<file path="config.mk">
export PLATFORM = ihp-sg13g2
export DESIGN_NAME = fpu_issue_seq
export DESIGN_NICKNAME = d
export VERILOG_FILES = /design/src/rtl/fpu_pkg.sv /design/src/rtl/fpu_lat_lut.sv /design/src/rtl/fpu_issue_seq.sv
export SDC_FILE = /design/constraint.sdc
export NUM_CORES = 1
export LEC_CHECK = 0
export BUFFER_PORTS_ARGS = -buffer_cell sg13g2_buf_1
export CORE_UTILIZATION = 35
export DETAILED_ROUTE_END_ITERATION = 12
export PLACE_DENSITY_LB_ADDON = 0.1
export SLEW_MARGIN = 20
export SYNTH_ARGS = -nofsm -noshare
export SYNTH_HDL_FRONTEND = slang
export SYNTH_SLANG_ARGS = --single-unit
</file>
<file path="constraint.sdc">
create_clock -name clk -period 1.5 [get_ports clk]
set_clock_uncertainty 0.2 [all_clocks]
set_input_delay 0.225 -clock clk [delete_from_list [all_inputs] [get_ports clk]]
set_output_delay 0.225 -clock clk [all_outputs]
set_load 0.03 [all_outputs]
</file>
<file path="src/rtl/fpu_pkg.sv">
// Shared definitions for the FPU issue sequencer: op codes, control-word
// bit positions and the sequencer state encoding.
package fpu_pkg;

  localparam logic [3:0] OP_FSUB     = 4'd0;
  localparam logic [3:0] OP_FADD     = 4'd1;
  localparam logic [3:0] OP_FMUL     = 4'd2;
  localparam logic [3:0] OP_FDIV     = 4'd3;
  localparam logic [3:0] OP_FSGNJ    = 4'd4;
  localparam logic [3:0] OP_FMINMAX  = 4'd5;
  localparam logic [3:0] OP_FSQRT    = 4'd6;
  localparam logic [3:0] OP_FCMP     = 4'd7;
  localparam logic [3:0] OP_FCVT_W_S = 4'd8;
  localparam logic [3:0] OP_FCVT_S_W = 4'd9;
  localparam logic [3:0] OP_FMADD    = 4'd10;
  localparam logic [3:0] OP_FMSUB    = 4'd11;
  localparam logic [3:0] OP_FNMSUB   = 4'd12;
  localparam logic [3:0] OP_FNMADD   = 4'd13;

  localparam int CW_FPUOP    = 19;
  localparam int CW_FPU_SEL  = 18;
  localparam int CW_FREG_WR  = 15;
  localparam int CW_ALUOP_HI = 10;
  localparam int CW_ALUOP_LO = 8;
  localparam int CW_REG_WR   = 4;

  localparam int CNT_W = 5;

  typedef enum logic [1:0] {
    IDLE = 2'd0,
    EXEC = 2'd1,
    WB   = 2'd2
  } state_e;

endpackage

</file>
<file path="src/rtl/fpu_lat_lut.sv">
// Combinational op-code to latency table; emits LAT-1, the value the
// sequencer loads into its down-counter on accept.
module fpu_lat_lut
  import fpu_pkg::*;
#(
  parameter int LAT_ADD  = 3,
  parameter int LAT_MUL  = 4,
  parameter int LAT_DIV  = 16,
  parameter int LAT_SQRT = 16,
  parameter int LAT_MISC = 1,
  parameter int LAT_CVT  = 2,
  parameter int LAT_FMA  = 6
) (
  input  logic [3:0]       op_i,
  output logic [CNT_W-1:0] lat_m1_o
);

  function automatic int lat_of(input logic [3:0] op);
    case (op)
      OP_FSUB, OP_FADD:                        return LAT_ADD;
      OP_FMUL:                                 return LAT_MUL;
      OP_FDIV:                                 return LAT_DIV;
      OP_FSQRT:                                return LAT_SQRT;
      OP_FCVT_W_S, OP_FCVT_S_W:                return LAT_CVT;
      OP_FMADD, OP_FMSUB, OP_FNMSUB, OP_FNMADD: return LAT_FMA;
      default:                                 return LAT_MISC;
    endcase
  endfunction

  logic [CNT_W-1:0] lut_m1 [16];

  for (genvar gi = 0; gi < 16; gi++) begin : g_lut
    localparam int LAT = lat_of(4'(gi));
    // A 5-bit counter holding LAT-1 only covers 1..32.
    if (LAT < 1 || LAT > 32) begin : g_bad
      $error("fpu_lat_lut: latency %0d for op %0d outside 1..32", LAT, gi);
    end
    assign lut_m1[gi] = CNT_W'(LAT - 1);
  end

  assign lat_m1_o = lut_m1[op_i];

endmodule

</file>
<file path="src/rtl/fpu_issue_seq.sv">
// Execute-stage sequencer: issues one FPU op at a time, times it with a
// per-op latency counter, stalls the front end and requests writeback.
module fpu_issue_seq
  import fpu_pkg::*;
#(
  parameter int LAT_ADD  = 3,
  parameter int LAT_MUL  = 4,
  parameter int LAT_DIV  = 16,
  parameter int LAT_SQRT = 16,
  parameter int LAT_MISC = 1,
  parameter int LAT_CVT  = 2,
  parameter int LAT_FMA  = 6
) (
  input  logic        clk,
  input  logic        rst_n,
  input  logic        in_valid_i,
  input  logic [19:0] ctrl_i,
  input  logic [4:0]  rd_i,
  input  logic        flush_i,
  input  logic        wb_ready_i,
  output logic        stall_o,
  output logic        fpu_start_o,
  output logic [3:0]  fpu_op_o,
  output logic        wb_valid_o,
  output logic [4:0]  wb_rd_o,
  output logic        wb_float_o,
  output logic        busy_o
);

  state_e           state_q, state_d;
  logic [CNT_W-1:0] cnt_q, cnt_d;
  logic [3:0]       op_q, op_d;
  logic [4:0]       rd_q, rd_d;
  logic             float_q, float_d;
  logic             start_q, start_d;

  logic [3:0]       op_in;
  logic [CNT_W-1:0] lat_m1;
  logic             accept;
  logic             unused_ctrl;

  assign op_in  = {ctrl_i[CW_FPUOP], ctrl_i[CW_ALUOP_HI:CW_ALUOP_LO]};
  assign accept = (state_q == IDLE) && in_valid_i && ctrl_i[CW_FPU_SEL] && !flush_i;
  assign unused_ctrl = ^{ctrl_i[17:16], ctrl_i[14:11], ctrl_i[7:0]};

  fpu_lat_lut #(
    .LAT_ADD  (LAT_ADD),
    .LAT_MUL  (LAT_MUL),
    .LAT_DIV  (LAT_DIV),
    .LAT_SQRT (LAT_SQRT),
    .LAT_MISC (LAT_MISC),
    .LAT_CVT  (LAT_CVT),
    .LAT_FMA  (LAT_FMA)
  ) u_lat_lut (
    .op_i     (op_in),
    .lat_m1_o (lat_m1)
  );

  always_comb begin
    state_d = state_q;
    cnt_d   = cnt_q;
    op_d    = op_q;
    rd_d    = rd_q;
    float_d = float_q;
    start_d = 1'b0;
    case (state_q)
      IDLE: begin
        if (accept) begin
          op_d    = op_in;
          rd_d    = rd_i;
          float_d = ctrl_i[CW_FREG_WR];
          cnt_d   = lat_m1;
          start_d = 1'b1;
          state_d = EXEC;
        end
      end
      EXEC: begin
        if (flush_i) begin
          cnt_d   = '0;
          state_d = IDLE;
        end else if (cnt_q == '0) begin
          state_d = WB;
        end else begin
          cnt_d = cnt_q - 1'b1;
        end
      end
      WB: begin
        if (flush_i || wb_ready_i) begin
          state_d = IDLE;
        end
      end
      default: state_d = IDLE;
    endcase
  end

  always_ff @(posedge clk or negedge rst_n) begin
    if (!rst_n) begin
      state_q <= IDLE;
      cnt_q   <= '0;
      op_q    <= '0;
      rd_q    <= '0;
      float_q <= 1'b0;
      start_q <= 1'b0;
    end else begin
      state_q <= state_d;
      cnt_q   <= cnt_d;
      op_q    <= op_d;
      rd_q    <= rd_d;
      float_q <= float_d;
      start_q <= start_d;
    end
  end

  // Stall is derived from registered state only, so the decoder never sees
  // a combinational loop through in_valid_i.
  assign busy_o      = (state_q != IDLE);
  assign stall_o     = busy_o;
  assign fpu_start_o = start_q;
  assign fpu_op_o    = (state_q == EXEC) ? op_q : 4'd0;
  assign wb_valid_o  = (state_q == WB) && !flush_i;
  assign wb_rd_o     = (state_q == WB) ? rd_q : 5'd0;
  assign wb_float_o  = (state_q == WB) && float_q;

endmodule

</file>
==> impl_metrics.ini, run 1 <==
[power_and_ir_drop]
p_int_uw = 995.2
leakagePower_uw = 0.1574
p_seq_share_pct = 66.6
share_comb_of_total_power_pct = 19.4
ir_drop_mv = 2.461
power.share.clock_pct = 14.0
totalPowerFinal_uw = 1291
p_sw_uw = 295.6
powerDensity_nw_per_um2 = 656.4
swShare_pct = 22.90

[placement]
dp.cells = 121
port-buffer-count = 29
hpwl_um = 2472
dp_slack_ns = 0.1655
gp_congestion = 0.5139

[critical_path]
reg2regPathDepth = 4
critPathKind = reg2out
cp_data_arrival_time_ns = 0.96
r2r_slack_ns = 0.14
crit_path_end_kind = output pin
worstPathMaxFanout = 5
cp-start-kind = register
critPathRequiredTime_ns = 1.07
r2r-end = cnt_q[0]
r2r_start = cnt_q[0]

[cells_and_area]
diodes = 0
drive_above_1_share_pct = 8.527
final_nets = 159
fill_cells = 288
fin_cells = 129
final_cell_mix = 32 x buf_1, 18 x dfrbpq_1, 13 x mux2_1
layout_commonest_cell = buf_1
syn_to_final_growth_pct = 17.32

[route]
wl_metal2_um = 1476
ant_nets = 0
post_drt_via_cell_ratio = 5.636
drtIter0Drc = 21
routed-wl-metal4_um = 0
wl_per_cell_um = 24.17
first_pass_iters = 4
num_vias = 727
dr_wl_metal3_um = 1642
drc = 0
drt-total-wl_um = 3118

[run]
drv_cap = 0

[sta]
fin_crit_ns = 1.389
setup_viol = 0
clock.fmax_mhz = 720.0
hold_slack_ns = 0.01806
timing.final.ws_setup_ns = 0.1111
drv_slew = 0
finalHoldViolations = 0
worst_pin_slew_ns = 0.2280
fin_crit_sh_pct = 92.59
relSlewSlack_pct = 90.91
drv_fanout = 0

[logic_synthesis]
syn-num-nets = 120
synth_comb_area_leader = simple AND/OR/NAND/NOR gates
synth_seq_cells = 18
synth_compound_area_share_pct = 9.193
synth_seq_area_share_pct = 52.60
yosys.area.top_type = dfrbpq_1
synth.area.top_cells = dfrbpq_1 53%, mux2_1 14%, and2_1 6.5%
synth_xor_area_share_pct = 0.8659
syn-cell-area_um2 = 1677
synthSimpleGateAreaFrac_pct = 19.91
synth_ff_type = dfrbpq_1
synth_top_area_share_pct = 52.60
syn_inst = 90
ys_types = 21
ys_warn_count = 1
syn_area_per_cell_um2 = 18.63
synth_mux_area_share_pct = 14.07

[floorplanning]
start_util_pct = 38.01
die_h_um = 104.2
core_area_um2 = 4411
io_pins = 44
rows = 17
tap_cells = 0
die_w_um = 104.2
dieArea_um2 = 10860

[clock_network]
cts_setup_buffers = 0
insertion_delay_ns = 0.20
clkSinkCount = 18
path_clk_slew_ns = 0.06
cts_max_level = 2
root_buffer = buf_2
cts_tree = done
cts_max_path_buffers = 2
numCtsBuffers = 5

[hold_path]
min_from = rd_i[3]
hold_path_end = rd_q[3]
holdPathStages = 2
min_path_type = in2reg

[grt]
grt_max_degree = 9
globalRoute.totalOverflow = 0
grt_pass1_wl_um = 5047
grt_pass1_vias = 800
grt_usage_pct = 4.395
antenna_found_initial = 0

[status]
outcome = finished clean
[sequential cells by signal, indices dropped and copies added, names as in the netlist]
register	count
cnt_q	5
rd_q	5
op_q	4
state_q	2
float_q	1
fpu_start_o	1
[stage by stage]
stage	area (um^2)	utilization [%]	setup TNS [ns]
after floorplan	1677	-	0
after global placement	1885	42.74	0
after detailed placement	1885	42.74	0
after CTS	1945	44.10	0
after global routing	1967	44.59	-0.003464
final	1967	44.59	0
[synthesized netlist by cell type (3+ instances only)]
library cell,n
dfrbpq_1,18
mux2_1,13
and2_1,12
o21ai_1,9
nor2_1,8
nor2b_1,4
nor3_1,4
a21oi_1,3
a22oi_1,3
inv_1,3
or2_1,3
[cell families (layout without fill, tap and decap cells)]
kind of cell	after synthesis	after routing
multiplexers	13	13
buffers and inverters	6	45
flip-flops	18	18
AND/OR/NAND/NOR	36	36
XOR/XNOR	1	1
AO/OA/AOI/OAI	16	16
[critical path, cell delays in order, from the launching register on]
cell and delay [ns]:
dfrbpq_1 0.24, nor2b_2 0.16, buf_1 0.12, and2_1 0.11
buf_1 0.15
[how the worst max path moves through the flow]
stage	from	slack (ns)	endpoint
after floorplan	cnt_q[0]	0.30	cnt_q[0]
after global placement	cnt_q[0]	0.19	cnt_q[0]
after detailed placement	cnt_q[0]	0.17	cnt_q[0]
after CTS	state_q[0]	0.02	fpu_op_o[2]
after global routing	state_q[0]	-0.003	fpu_op_o[3]
final	state_q[0]	0.11	fpu_op_o[1]
[cell type report]
| class | instances | area [um^2] | share of cell area, % |
|---|---|---|---|
| sequential | 18 | 881.8 | 44.83 |
| multi-input combinational | 66 | 745.7 | 37.92 |
| timing repair buffer | 35 | 266.7 | 13.56 |
| clock buffer | 5 | 45.36 | 2.306 |
| inverter | 3 | 16.33 | 0.8303 |
| clock inverter | 2 | 10.89 | 0.5535 |
[metal layers]
metal / vias up / share of wire [%] / track usage, %
Metal5: - / 0 / 0
Metal4: 0 / 0 / 0
Metal3: 0 / 53 / 8.246
Metal2: 327 / 47 / 9.423
Metal1: 400 / - / -
[power groups by stage]
stage / combinational (uW) / clock [uW] / sequential, uW
after floorplan: 193 / 0 / 856
after global placement: 245 / 0 / 868
after detailed placement: 249 / 0 / 869
after CTS: 251 / 186 / 860
after global routing: 281 / 204 / 869
final: 251 / 181 / 859
[repair_timing]
action                     CTS  global route
setup endpoints to repair    1             4
resized for setup            1             2
hold endpoints to repair     0             1
hold buffers                 0             1
cloned                       0             0
(Power assumes the default switching activity.)
==> inputs of run 2 (changes only) <==
--- a/config.mk
+++ b/config.mk
@@ -5,11 +5,11 @@
 export SDC_FILE = /design/constraint.sdc
 export NUM_CORES = 1
 export LEC_CHECK = 0
+export ABC_AREA = 1
 export BUFFER_PORTS_ARGS = -buffer_cell sg13g2_buf_1
 export CORE_UTILIZATION = 35
 export DETAILED_ROUTE_END_ITERATION = 12
 export PLACE_DENSITY_LB_ADDON = 0.1
-export SLEW_MARGIN = 20
 export SYNTH_ARGS = -nofsm -noshare
 export SYNTH_HDL_FRONTEND = slang
 export SYNTH_SLANG_ARGS = --single-unit
==> impl_metrics.ini, run 2 <==
[clock_network]
path_clk_slew_ns = 0.04
clkSinkCount = 18
cts_tree = done
insertion_delay_ns = 0.19
cts_setup_buffers = 0
numCtsBuffers = 5
cts_max_level = 2
cts_resized = 0
root_buffer = buf_4
cts_max_path_buffers = 2
postCtsHoldBufs = 0

[sta]
relSlewSlack_pct = 91.28
drv_slew = 0
finalHoldViolations = 0
fin_crit_sh_pct = 89.67
drv_fanout = 0
fin_crit_ns = 1.345
clock.fmax_mhz = 743.5
worst_pin_slew_ns = 0.2186
finalSetupTns_ns = 0
rsz0062_at_grt = no
setup_viol = 0

[critical_path]
cp_data_arrival_time_ns = 0.92
r2r_slack_ns = 0.35
critPathRequiredTime_ns = 1.07
critPathKind = reg2out
crit_path_end_kind = output pin
worstPathMaxFanout = 7
cp-start-kind = register

[cells_and_area]
final_cell_mix = 32 x buf_1, 31 x nand2_1, 18 x dfrbpq_1
final_nets = 186
fill_cells = 313
top_regs = cnt_q x5, rd_q x5, op_q x4
multiInputGateArea_um2 = 782.0
layout_commonest_cell = buf_1
seqCellArea_um2 = 881.8
drive_above_1_share_pct = 10.90
diodes = 0
syn_to_final_growth_pct = 16.89

[floorplanning]
rows = 18
core_area_um2 = 4801
dieArea_um2 = 11270
die_w_um = 106.2
tap_cells = 0
io_pins = 44
die_h_um = 106.2
start_util_pct = 36.92

[logic_synthesis]
yosys-top-cells-count = 31 x nand2_1, 18 x dfrbpq_1, 13 x inv_1
syn-num-nets = 148
synth_seq_area_share_pct = 49.74
yosysMostFrequentCell = nand2_1
ys_types = 19
syn-cell-area_um2 = 1773
yosys.area.top_type = dfrbpq_1
synth.area.top_cells = dfrbpq_1 50%, nand2_1 13%, mux2_1 6.1%
syn_area_per_cell_um2 = 15.02
synth_seq_cells = 18
ys_warn_count = 1
synth_ff_type = dfrbpq_1
syn_inst = 118
synth_top_area_share_pct = 49.74

[power_and_ir_drop]
leakagePower_uw = 0.1759
totalPowerFinal_uw = 1470
ir_drop_mv = 6.428
powerDensity_nw_per_um2 = 709.3

[hold_path]
min_path_type = in2reg

[route]
first_pass_iters = 4
routed-wl-metal4_um = 57
wl_metal2_um = 1725
wl_per_cell_um = 19.34
ant_nets = 0
drc = 0
num_vias = 800
dr_wl_metal3_um = 1234
drtIter0Drc = 15
drt-total-wl_um = 3017
post_drt_via_cell_ratio = 5.128

[run]
drv_cap = 0

[grt]
grt_usage_pct = 4.169
globalRoute.totalOverflow = 0
antenna_found_initial = 0
grt_pass1_wl_um = 4802
grt_max_degree = 9
grt_pass1_vias = 796

[placement]
gp_congestion = 0.4552
hpwl_um = 2483
port-buffer-count = 29

[status]
outcome = finished clean
-- run 2: final cells by class --
type	instances	area share, %
multi-input cells	84	37.74
repair buffers	33	11.91
inverters	14	3.765
clock inverters	2	0.5254
flip-flops and latches	18	42.56
clock buffers	5	3.503
-- run 2: final timing paths --
check	start	end	cells past startpoint
max	state_q[1]	wb_valid_o	5
min	wb_ready_i	state_q[1]	3
max reg2reg	state_q[0]	cnt_q[0]	8
min reg2reg	cnt_q[4]	cnt_q[4]	2
max in group asynchronous	rst_n	fpu_start_o	2
min in group asynchronous	rst_n	rd_q[3]	1
-- run 2: metrics by stage --
step	util, %	hold slack [ns]	area, um^2	setup slack, ns	std cells
final	43.16	0.02071	2072	0.1550	156
after global routing	43.16	0.01851	2072	0.06692	156
after CTS	43.16	0.01510	2072	0.1343	156
after detailed placement	41.42	0.08789	1989	0.2204	149
after global placement	41.42	0.08112	1989	0.2035	149
after floorplan	-	0.06724	1773	0.4162	118
-- run 2: per-layer routing --
metal,GRT usage [%],share of wire [%],vias to the layer above
Metal5,0,0,-
Metal2,11.40,57,333
Metal3,5.968,41,11
Metal1,-,-,456
Metal4,0,1.9,0
-- run 2: kinds of logic (layout without fill, tap and decap cells) --
family	Yosys count	after routing	share of synthesized area, %
buf+inv	16	54	6.141
mux	6	6	6.141
xor+xnor	2	2	1.638
simple gates	67	67	31.42
flops	18	18	49.74
compound gates	9	9	4.913
-- run 2: worst max-delay path: stages, from the launching register on --
cell      delay (ns)
dfrbpq_1        0.21
inv_1           0.06
nor2_1          0.06
inv_1           0.11
nor2_1          0.12
buf_1           0.18
-- run 2: power by group --
part           switching, uW  internal (uW)
Combinational            197            160
Sequential              46.0            825
Clock                    115            126
Total                    358           1110
==> inputs of run 3 (changes only) <==
--- a/config.mk
+++ b/config.mk
@@ -9,7 +9,9 @@
 export BUFFER_PORTS_ARGS = -buffer_cell sg13g2_buf_1
 export CORE_UTILIZATION = 35
 export DETAILED_ROUTE_END_ITERATION = 12
+export HOLD_SLACK_MARGIN = 0.06
 export PLACE_DENSITY_LB_ADDON = 0.1
+export RECOVER_POWER = 50
 export SYNTH_ARGS = -nofsm -noshare
 export SYNTH_HDL_FRONTEND = slang
 export SYNTH_SLANG_ARGS = --single-unit
==> impl_metrics.ini, run 3 (same netlist as run 2, synthesis figures left out) <==
[status]
outcome = finished clean

[route]
num_vias = 831
first_pass_iters = 4
wl_per_cell_um = 18.77
post_drt_via_cell_ratio = 5.067
dr_wl_metal3_um = 1268
drtIter0Drc = 28
routed-wl-metal4_um = 14
drc = 0
ant_nets = 0
drt-total-wl_um = 3078
wl_metal2_um = 1796

[floorplanning]
io_pins = 44
tap_cells = 0
die_w_um = 106.2
dieArea_um2 = 11270
die_h_um = 106.2
core_area_um2 = 4801
rows = 18
start_util_pct = 36.92

[grt]
grt_pass1_wl_um = 4881
grt_pass1_vias = 843
antenna_found_initial = 0
grt_max_degree = 9
grt_usage_pct = 4.217
globalRoute.totalOverflow = 0

[run]
drv_cap = 0

[critical_path]
crit_path_end_kind = output pin
path_buf_inv = 3
cp_cell_sequence = inv_1 > nor2_1 > inv_1 > nor2_1 > buf_1
critPathKind = reg2out
r2r_start = state_q[0]
crit_path_top_delay_cell = dfrbpq_1
r2r-end = op_q[3]
worstPathMaxFanout = 7
r2r_slack_ns = 0.20
reg2regPathDepth = 6
cp-start-kind = register
slowest_delay_ns = 0.21
critPathRequiredTime_ns = 1.07
cp_data_arrival_time_ns = 0.92
critPathTopFamily = buffers and inverters

[clock_network]
root_buffer = buf_4
clkSinkCount = 18
cts_resized = 0
cts_max_path_buffers = 2
cts_max_level = 2
insertion_delay_ns = 0.19
numCtsBuffers = 5
postCtsHoldBufs = 8
cts_setup_buffers = 0
path_clk_slew_ns = 0.04
cts_tree = done

[placement]
gp_congestion = 0.4552
hpwl_um = 2483
port-buffer-count = 29
dp.cells = 149
dp_slack_ns = 0.2204

[hold_path]
min_from = ctrl_i[19]
holdPathStages = 3
hold_path_end = op_q[3]
min_path_type = in2reg

[sta]
drv_fanout = 0
finalSetupTns_ns = 0
clock.fmax_mhz = 743.7
drv_slew = 0
fin_crit_sh_pct = 89.64
worst_pin_slew_ns = 0.4112
fin_crit_ns = 1.345
timing.final.ws_setup_ns = 0.1554
rsz0062_at_grt = no
finalHoldViolations = 0
relSlewSlack_pct = 83.60
setup_viol = 0

[cells_and_area]
final_cell_mix = 32 x buf_1, 31 x nand2_1, 18 x dfrbpq_1
top_regs = cnt_q x5, rd_q x5, op_q x4
drive_above_1_share_pct = 9.146
diodes = 0
layout_commonest_cell = buf_1
final_nets = 194
fin_cells = 164
syn_to_final_growth_pct = 23.85

[power_and_ir_drop]
ir_drop_mv = 4.489
leakagePower_uw = 0.1710
powerDensity_nw_per_um2 = 673.2
run 3: worst max-delay path by stage:
| stage | start | endpoint | slack (ns) | depth (start not counted) |
|---|---|---|---|---|
| after floorplan | state_q[1] | state_q[1] | 0.42 | 6 |
| after global placement | flush_i | op_q[3] | 0.20 | 6 |
| after detailed placement | flush_i | op_q[3] | 0.22 | 6 |
| after CTS | state_q[1] | wb_valid_o | 0.13 | 5 |
| after global routing | state_q[1] | wb_valid_o | 0.07 | 5 |
| final | state_q[1] | wb_valid_o | 0.16 | 5 |
run 3: metal layers:
layer   part of all wire, %  global-route usage [%]
Metal5                    0                       0
Metal4                 0.45                       0
Metal3                   41                   6.133
Metal2                   58                   11.40
run 3: tightest hold or removal path, cell delays in order:
cell     delay (ns)
buf_1          0.06
inv_1          0.07
a21oi_1        0.06
run 3: where the power goes:
group          internal (uW)  total [uW]  switching (uW)
clock                    126         241             114
sequential               825         872            46.7
combinational            170         366             196
total                   1120        1480             357
run 3: area by class of cell:
class,instances,area [um^2]
clock buffers,5,72.58
clock inverters,2,10.89
fillers,304,2605
inverters,14,78.02
multi-input cells,84,774.7
flip-flops and latches,18,881.8
repair buffers,41,377.4
run 3: per-stage QoR:
stage	instance area (um^2)	hold WS (ns)	total power (uW)	utilization, %
6_report	2195	0.06836	1478	45.73
5_1_grt	2195	0.08062	1565	45.73
4_1_cts	2203	0.06741	1500	45.88
3_5_place_dp	1989	0.08789	1242	41.42
3_3_place_gp	1989	0.08112	1232	41.42
2_1_floorplan	1773	0.06724	1157	-
